File: config.mk
export PLATFORM = ihp-sg13g2
export DESIGN_NAME = timer_apb_master
export DESIGN_NICKNAME = d
export VERILOG_FILES = /design/src/rtl/timer_apb_master.sv
export SDC_FILE = /design/constraint.sdc
export NUM_CORES = 1
export LEC_CHECK = 0
export ABC_AREA = 1
export BUFFER_PORTS_ARGS = -buffer_cell sg13g2_buf_2
export CAP_MARGIN = 20
export CORE_ASPECT_RATIO = 0.8
export CORE_MARGIN = 24
export CORE_UTILIZATION = 54
export CTS_CLUSTER_SIZE = 6
export DETAILED_ROUTE_END_ITERATION = 10
export PLACE_DENSITY = 0.95
export SLEW_MARGIN = 20
export SYNTH_ARGS = -nofsm -noshare
export SYNTH_HDL_FRONTEND = slang
export SYNTH_SLANG_ARGS = --single-unit
File: constraint.sdc
create_clock -name pclk -period 2.1 [get_ports pclk]
set_input_delay 0.21 -clock pclk [delete_from_list [all_inputs] [get_ports pclk]]
set_output_delay 0.21 -clock pclk [all_outputs]
set_load 0.02 [all_outputs]
File: src/rtl/timer_apb_master.sv
// ============================================================================
// timer_apb_master : APB requester for the 8-bit timer IP.
//   Single-beat CPU write/read requests become APB setup/access transfers,
//   with a bounded wait-state counter so a stalled slave cannot hang it.
// Revision: 1.0
// ============================================================================
`default_nettype none

module timer_apb_master #(
    parameter int ADDR_W  = 8,
    parameter int DATA_W  = 8,
    parameter int TIMEOUT = 16
) (
    input  logic              pclk,
    input  logic              preset,
    input  logic              cmd_valid,
    output logic              cmd_ready,
    input  logic              cmd_write,
    input  logic [ADDR_W-1:0] cmd_addr,
    input  logic [DATA_W-1:0] cmd_wdata,
    output logic              rsp_valid,
    output logic [DATA_W-1:0] rsp_rdata,
    output logic              rsp_err,
    output logic              psel,
    output logic              penable,
    output logic              pwrite,
    output logic [ADDR_W-1:0] paddr,
    output logic [DATA_W-1:0] pwdata,
    input  logic [DATA_W-1:0] prdata,
    input  logic              pready,
    input  logic              pslverr
);

    localparam logic [7:0] TIMEOUT_C  = 8'(TIMEOUT);
    localparam logic       TIMEOUT_EN = (TIMEOUT != 0);

    typedef enum logic [1:0] {
        IDLE   = 2'd0,
        SETUP  = 2'd1,
        ACCESS = 2'd2
    } state_t;

    state_t     state;
    state_t     state_nxt;
    logic [7:0] wait_cnt;
    logic       ready_en;
    logic       accept;
    logic       done_ok;
    logic       timed_out;

    assign accept    = cmd_valid & cmd_ready;
    assign done_ok   = (state == ACCESS) & pready;
    // Abort on the TIMEOUT-th consecutive stalled ACCESS cycle.
    assign timed_out = (state == ACCESS) & ~pready & TIMEOUT_EN
                       & ((wait_cnt + 8'd1) == TIMEOUT_C);

    // ready_en keeps cmd_ready low until the first edge after reset release.
    assign cmd_ready = ready_en & (state == IDLE);
    assign psel      = (state != IDLE);
    assign penable   = (state == ACCESS);

    always_comb begin
        state_nxt = state;
        case (state)
            IDLE:    if (accept) state_nxt = SETUP;
            SETUP:   state_nxt = ACCESS;
            ACCESS:  if (done_ok || timed_out) state_nxt = IDLE;
            default: state_nxt = IDLE;
        endcase
    end

    always_ff @(posedge pclk or posedge preset) begin
        if (preset) begin
            state <= IDLE;
        end else begin
            state <= state_nxt;
        end
    end

    always_ff @(posedge pclk or posedge preset) begin
        if (preset) begin
            ready_en  <= 1'b0;
            pwrite    <= 1'b0;
            paddr     <= '0;
            pwdata    <= '0;
            wait_cnt  <= 8'd0;
            rsp_valid <= 1'b0;
            rsp_rdata <= '0;
            rsp_err   <= 1'b0;
        end else begin
            ready_en  <= 1'b1;
            rsp_valid <= done_ok | timed_out;

            if (accept) begin
                pwrite <= cmd_write;
                paddr  <= cmd_addr;
                pwdata <= cmd_wdata;
            end

            if (state == SETUP) begin
                wait_cnt <= 8'd0;
            end else if ((state == ACCESS) && !pready) begin
                wait_cnt <= wait_cnt + 8'd1;
            end

            if (done_ok) begin
                rsp_err   <= pslverr;
                rsp_rdata <= pwrite ? '0 : prdata;
            end else if (timed_out) begin
                rsp_err   <= 1'b1;
                rsp_rdata <= '0;
            end
        end
    end

endmodule

`default_nettype wire
-- Word-level counts from Yosys, hierarchy flattened
Cells that the tools add are included.
- input bits: 30
- bits in registers: 38
- word-level logic and storage cells: 40
- bitwise operators: 7
- multiplexer cells: 10
- reductions and logical operators: 8
- equal/unequal tests: 5
- add/subtract/negate cells: 1
- operators with widths (cell ; count):
    $mux 8 ; 5
    $add 8x1->8 const B ; 1
    $eq 8x5->1 const B ; 1
    $pmux 2 s3 ; 1
    $reduce_bool 2->1 ; 3
    $and 1x1->1 ; 5
    $mux 2 ; 2
    $eq 2x1->1 const B ; 1
    $eq 2x2->1 const B ; 1
    $logic_not 2->1 ; 1
    $mux 1 ; 2
    $ne 2x1->1 const B ; 1
    $ne 2x2->1 const B ; 1
    $reduce_and 2->1 ; 1
    $logic_and 1x1->1 ; 1
    $logic_not 1->1 ; 1
    $logic_or 1x1->1 ; 1
    $not 1->1 ; 1
    $or 1x1->1 ; 1

-- Depth between registers and ports, before layout
Gate-level depths: netlist of run 1.
- depth in word-level cells: 6
- depth in mapped cells: 9

-- Worst setup path before layout of run 1
OpenSTA, ideal clock, no wires.
- path kind: flip-flop to flip-flop
- from: register state[1]
- to: register paddr[0]
- stages on the path, launching flop included: 8
- arrival time: 0.972 ns
- slack: 1.009 ns
- clock period less this slack: 1.091 ns
- library setup time: 0.119 ns
- buffers on the path: 2
- cell sequence: dfrbpq_1 -> nor2_1 -> inv_1 -> nor2b_1 -> nand2_1 -> buf_4 -> buf_4 -> mux2_1
- longest elaborated chain between the ends: 3
- RTL lines (what ; line ; source):
    start, declared ; 43 ; state_t state;
    start signal, assigned ; 76 ; state <= state_nxt;
    $logic_not 2->1 ; 58 ; assign cmd_ready = ready_en & (state == IDLE);
    $and 1x1->1 ; 58 ;
    named net cmd_ready ; 17 ; output logic cmd_ready,
    $and 1x1->1 ; 51 ; assign accept = cmd_valid & cmd_ready;
    end signal, assigned ; 96 ; paddr <= cmd_addr;
    end, declared ; 27 ; output logic [ADDR_W-1:0] paddr,
The timed path passes the listed nets, and every way through them passes these cells.
A chain may end at the register's enable or synchronous reset.

-- Final worst setup path of run 1
- from: register state[1]
- to: register paddr[2]
- longest elaborated chain between the ends: 3
- RTL lines (what ; line):
    $logic_not 2->1 ; 58
    $and 1x1->1 ; 58
    $and 1x1->1 ; 51
Every way passes these cells.

==> results.md, run 1 <==
* Sequential-to-total area share from yosys stat at a little under two thirds
* Total CTS buffers at 9
* Worst path cell trace: nor2_1, inv_1, nor2b_1, nand2_1, buf_1, mux2_1
* Die area at around 15000 sq um
* Netlist area before placement at around 2900 sq um
* Ys Warns at 1
* Avg Inst Size Synth at 20.2 sq um
* Top_reg_cell synth: dfrbpq_1
* DRT iter0 DRCs at slightly below 70
* Status: finished clean
* Setup_tns at 0 ps
* Fin crit period at 1240 ps
* DRT Metal2 WL at 2.90 mm
* IO Count at 60
* Seq cells post-synth at 38
* Pwr dens at roughly 550 nW/um^2
* Fraction of layout cells with a size suffix above 1 at 34.2%
* Hold Buf Count CTS at 0
* Critical path arrival at roughly 1300 ps
* Global-route wire length before repair at 8.84 mm
* Reg clk slew, reported paths at 40 ps
* CP max stage cell: nand2_1
* Largest family of logic cells by synthesized area: simple AND/OR/NAND/NOR gates
* Post-synth net total at approximately 180
* Final Total Pwr at 2.00 mW
* Number of gates resized after cts at 0
* Setup repair bufs after CTS at 0
* CTS tree: built
* Fillers at 221
* Critical Path Start Type: register
* Vias in the first global route at between 1000 and 1500
* Area Growth Syn to Fin at 24.1%
* Number of max-cap violations at 0
* Vias/cell at 5.57
* Nets at 252
* Routed Antenna Nets at 0
* Row cnt at 16
* Final hold viol count at 0
* Cells after synthesis at 145
* Routed Wire Length at 5.84 mm
* Per-cell routed wire length at 26.3 um
* Mux cell area share after synthesis at 10.5%
* Max-slew violations at 0
* I/O Buffers at 59
* H-Tree Depth at 3
* Fin area at ~3600 sq um
* RSZ-0062 raised after global routing: no
* DRT Pass-1 Iters at 4
* Metal3 WL at 2.79 mm
* Final Skew at 7.07 ps
* Area share of and/or/nand/nor cells after synthesis at about 18%
* Max transition margin at 87.7%
* Die Span X at between 100 and 150 um
* CTS Root Cell: buf_4
* Worst path required time at 2200 ps
* N_taps at 0
* Routed vias at 1237
* Largest net degree at the start of global routing at 9
* GPL Wtd Cong at 0.580
* Synth unique cells at 22
* DR top layer: Metal5
* CP Capture Type: register
* Tcrit/Tclk final at roughly three fifths
* Skew-Pair Late Insertion Delay at 220 ps
* Sequential cell area at 1860 sq um
* Worst-case clock buffer depth at 2
* DRC at 0
* Initial Utilization at between 50% and 60%
* # diodes at 0
* Finish-stage setup viols at 0
* CTS Sinks at 38
* All-Layer GR Usage at 5.65%
* Critical setup path kind: register to register
* Die Ht at 114 um
* Class of the worst hold path: primary input to register
* Compound-Gate Fraction of Synth Area at 3.28%
* Worst vdd ir at 4.36 mV
* Worst Hold Margin at 156 ps
* CP max stage delay at 260 ps
* Dpl hpwl at 4.84 mm
* Post-DP Area at approximately 3500 sq um
* Core area at ~5000 sq um
* Fmax at 809 MHz
* Grt ovf at 0
* Metal4 WL at 141 um
* Initial antenna violation count at 0
* Multi-input logic area at 938 sq um
* Measured slew at the worst slew-check pin at 307 ps
* CP Max Fanout at 8
* XOR/XNOR Fraction of Synth Area at 0%
* Max-fanout violation count at 0
* Leakage at 107 nW
-- worst paths after layout --
kind / endpoint / start / cells past startpoint / slack (ps)
worst max-delay path: paddr[2] / state[1] / 6 / 860
worst max register to register: paddr[2] / state[1] / 6 / 860
worst min register to register: rsp_rdata[7] / rsp_rdata[7] / 2 / 290
max in group asynchronous: rsp_rdata[4] / preset / 5 / 1220
min in group asynchronous: paddr[6] / preset / 2 / 200
worst min-delay path: rsp_rdata[7] / prdata[7] / 3 / 160
-- per-stage QoR --
step / setup slack [ps] / util [%] / cells
CTS: 865 / 73.3 / 222
detailed placement: 887 / 70.5 / 211
finish: 864 / 73.3 / 222
global placement: 982 / 70.5 / 211
floorplan: 1010 / - / 145
global route: 749 / 73.3 / 222
-- layout make-up --
class,count,share of cell area (%)
Multi-Input combinational cell,89,25.8
Clock inverter,2,0.299
Clock buffer,9,3.59
Tie cell,1,0.199
Sequential cell,38,51.1
Timing Repair Buffer,70,16.9
Inverter,13,2.09
-- per-layer routing --
layer	global-route usage, %	vias to the layer above
Metal1	-	657
Metal2	13.2	555
Metal3	9.83	23
Metal4	0	2
Metal5	0	-
-- logic make-up (layout without fill, tap and decap cells) --
| logic type | count (synthesis) | in the layout |
|---|---|---|
| AO/OA/AOI/OAI | 10 | 10 |
| buffers and inverters | 17 | 94 |
| flip-flops | 38 | 38 |
| multiplexers | 17 | 17 |
| other | 1 | 1 |
| AND/OR/NAND/NOR | 62 | 62 |
-- layout by cell type, fill, tap and decap left out, drive strengths merged --
cell type and n:
buf 79, dfrbpq 38, nand2 29, mux2 17, inv 15, nand3 14
nor2 7, a21oi 5, nor2b 4, nor3 4, o21ai 3, nand2b 2
or2 1, a21o 1, a22oi 1, nand3b 1, tiehi 1
-- power by group --
part	total, mW	internal (mW)	switching, mW
combinational	0.407	0.182	0.225
sequential	1.28	1.22	0.0627
clock	0.312	0.160	0.152
-- Yosys cell counts, drive strengths merged, types with 2 or more instances --
cell type | instances | share of area [%]
nor3 | 4 | 1.7
o21ai | 3 | 0.93
buf | 4 | 1.7
inv | 13 | 2.6
nor2b | 4 | 1.4
nand2 | 29 | 7.7
a21oi | 5 | 1.5
mux2 | 17 | 11
dfrbpq | 38 | 63
nand3 | 14 | 4.3
nand2b | 2 | 0.62
nor2 | 7 | 1.7
-- critical path, delay by kind of cell (launching register included) --
family	cells	cell delay (ps)
flip-flops	1	210
buffers and inverters	2	300
AND/OR/NAND/NOR	3	420
multiplexers	1	180
-- registers in the layout (all words and copies together) (netlist names) --
name       count
ready_en       1
paddr          8
rsp_err        1
state          2
rsp_valid      1
rsp_rdata      8
wait_cnt       8
pwdata         8
pwrite         1
Power figures use the tool's default switching activity.
==> run 2, diff against run 1 <==
- CORE_UTILIZATION: 54 -> 50
- PLACE_DENSITY: 0.95 -> 0.9
- clock period: 2.1 -> 1.2 ns (I/O delays scaled with it)
==> run 2 against run 1 <==
  * Combinational power is 73% higher
  * First-iteration DRC count is 44% lower
  * Register-to-register slack worse by 730 ps
  * Non-clock buffer count is 2 higher
  * Via count is 4.4% lower
  * Cell area is 0.45% higher
  * Critical path depth is 2 higher
  * Critical endpoint is now rsp_rdata[6]
  * Highest routed layer is now Metal4
==> results.md, run 2 (same netlist as run 1, synthesis figures left out) <==
* Largest net degree at the start of global routing at 9
* CP Max Fanout at 8
* Critical setup path kind: register to register
* Initial Utilization at 53.4%
* Worst path bufs/invs at 1
* CTS tree: built
* Total CTS buffers at 9
* Core area at 5490 sq um
* All-Layer GR Usage at ~5.3%
* Skew-Pair Late Insertion Delay at 220 ps
* Stages on the worst setup path at 8
* Fraction of layout cells with a size suffix above 1 at between 30% and 40%
* Leakage at ~130 nW
* Fillers at approximately 280
* Worst Reg-to-Reg Cells at 8
* Setup WS post-layout at 139 ps
* Row cnt at 17
* DRT iter0 DRCs at 38
* CTS Root Cell: buf_4
* Max-slew violations at 0
* Commonest non-fill, non-tap cell in the layout: buf_2
* Worst vdd ir at 17.5 mV
* Max transition margin at a little under 90%
* Reg clk slew, reported paths at ~40 ps
* Final core utilization at 66.6%
* Nets at roughly 250
* Number of max-cap violations at 0
* Finish-stage setup viols at 0
* RSZ-0062 raised after global routing: no
* Per-cell routed wire length at ~25 um
* Routed Wire Length at 5.65 mm
* # diodes at 0
* Vias in the first global route at 1381
* Max-fanout violation count at 0
* Status: finished clean
* Die Ht at 117 um
* Routed vias at 1183
* CP max stage cell: dfrbpq_1
* CP Capture Type: register
* Die Span X at ~130 um
* Tcrit/Tclk final at ~90%
* Global-route wire length before repair at about 8.8 mm
* Area Growth Syn to Fin at 24.6%
* Class of the worst hold path: primary input to register
* Die area at about 16000 sq um
* Vias/cell at 5.28
* Setup_tns at 0 ps
* Final hold viol count at 0
* I/O Buffers at 59
* Pwr dens at around 950 nW/um^2
* Critical Path Start Type: register
* Most used cell along the critical path: nand2_2
* Worst path cell trace: nand2_2, nor3_2, nand3_1, nand2_2, nand2_2, buf_2, nand3_1, nand2_1
* Worst-case clock buffer depth at 2
* Setup repair bufs after CTS at 0
* CTS Sinks at 38
* IO Count at 60
* Fin crit period at around 1100 ps
* DRC at 0
* Measured slew at the worst slew-check pin at slightly above 300 ps
* Dpl hpwl at 4.66 mm
* Setup WS pre-CTS at 107 ps
* Multi-input logic area at 938 sq um
* DRT Pass-1 Iters at 4
* GPL Wtd Cong at 0.555
* Final Skew at between 4 and 5 ps
* Hold depth at 3
* H-Tree Depth at 3
* CP max stage delay at 210 ps
* Critical path's top delay family: simple AND/OR/NAND/NOR gates
* Grt ovf at 0
* Fmax at 942 MHz
* Initial antenna violation count at 0
* N_taps at 0
* Worst path required time at around 1300 ps
* Sequential cell area at 1860 sq um
* Routed Antenna Nets at 0
* Critical path arrival at 1170 ps
* Most frequent cells in the layout: 60 x buf_2, 38 x dfrbpq_1, 25 x nand2_1
==> run 2: final cells by class <==
cell class / instances / area share (%)
clock inverters: 2 / 0.298
multi-input cells: 89 / 25.7
tie cells: 1 / 0.199
clock buffers: 9 / 3.57
repair buffers: 72 / 17.3
flip-flops and latches: 38 / 50.9
inverters: 13 / 2.08
==> run 2: metrics by stage <==
step                cells  hold WS, ps  total power [mW]  cell area, sq um
floorplan             145          223              2.64              2930
global placement      213          282              2.96              3510
detailed placement    213          291              2.98              3510
CTS                   224         53.2              3.52              3650
global route          224         46.0              3.66              3660
finish                224         63.8              3.49              3660
==> run 2: worst reg2reg max path, stage delays in order (launching register included) <==
cell and delay, ps:
dfrbpq_1 210, nand2_2 80, nor3_2 120, nand3_1 170, nand2_2 70, nand2_2 70, buf_2 120, nand3_1 50
nand2_1 50
==> run 2: layer usage <==
layer	vias to the layer above	global-route usage (%)	wire length (um)
Metal4	0	0	65
Metal1	660	-	-
Metal5	-	0	0
Metal2	513	11.8	2810
Metal3	10	9.67	2780
==> run 2: report_power, final <==
| part | internal [mW] | total, mW | switching (mW) |
|---|---|---|---|
| Combinational | 0.320 | 0.703 | 0.382 |
| Clock | 0.279 | 0.545 | 0.266 |
| Sequential | 2.13 | 2.24 | 0.111 |
==> run 2: final timing paths <==
| kind | startpoint | to | slack (ps) |
|---|---|---|---|
| setup / recovery | wait_cnt[0] | rsp_rdata[6] | 140 |
| hold / removal | prdata[5] | rsp_rdata[5] | 60 |
| setup reg to reg | wait_cnt[0] | rsp_rdata[6] | 140 |
| hold reg to reg | rsp_rdata[0] | rsp_rdata[0] | 300 |
| max in group asynchronous | preset | rsp_rdata[2] | 700 |
| min in group asynchronous | preset | ready_en | 210 |
==> run 2: what timing repair did <==
action / 4_1_cts / 5_1_grt
endpoints found under the setup margin: 0 / 8
resized for setup: 0 / 1
hold buffers: 0 / 0
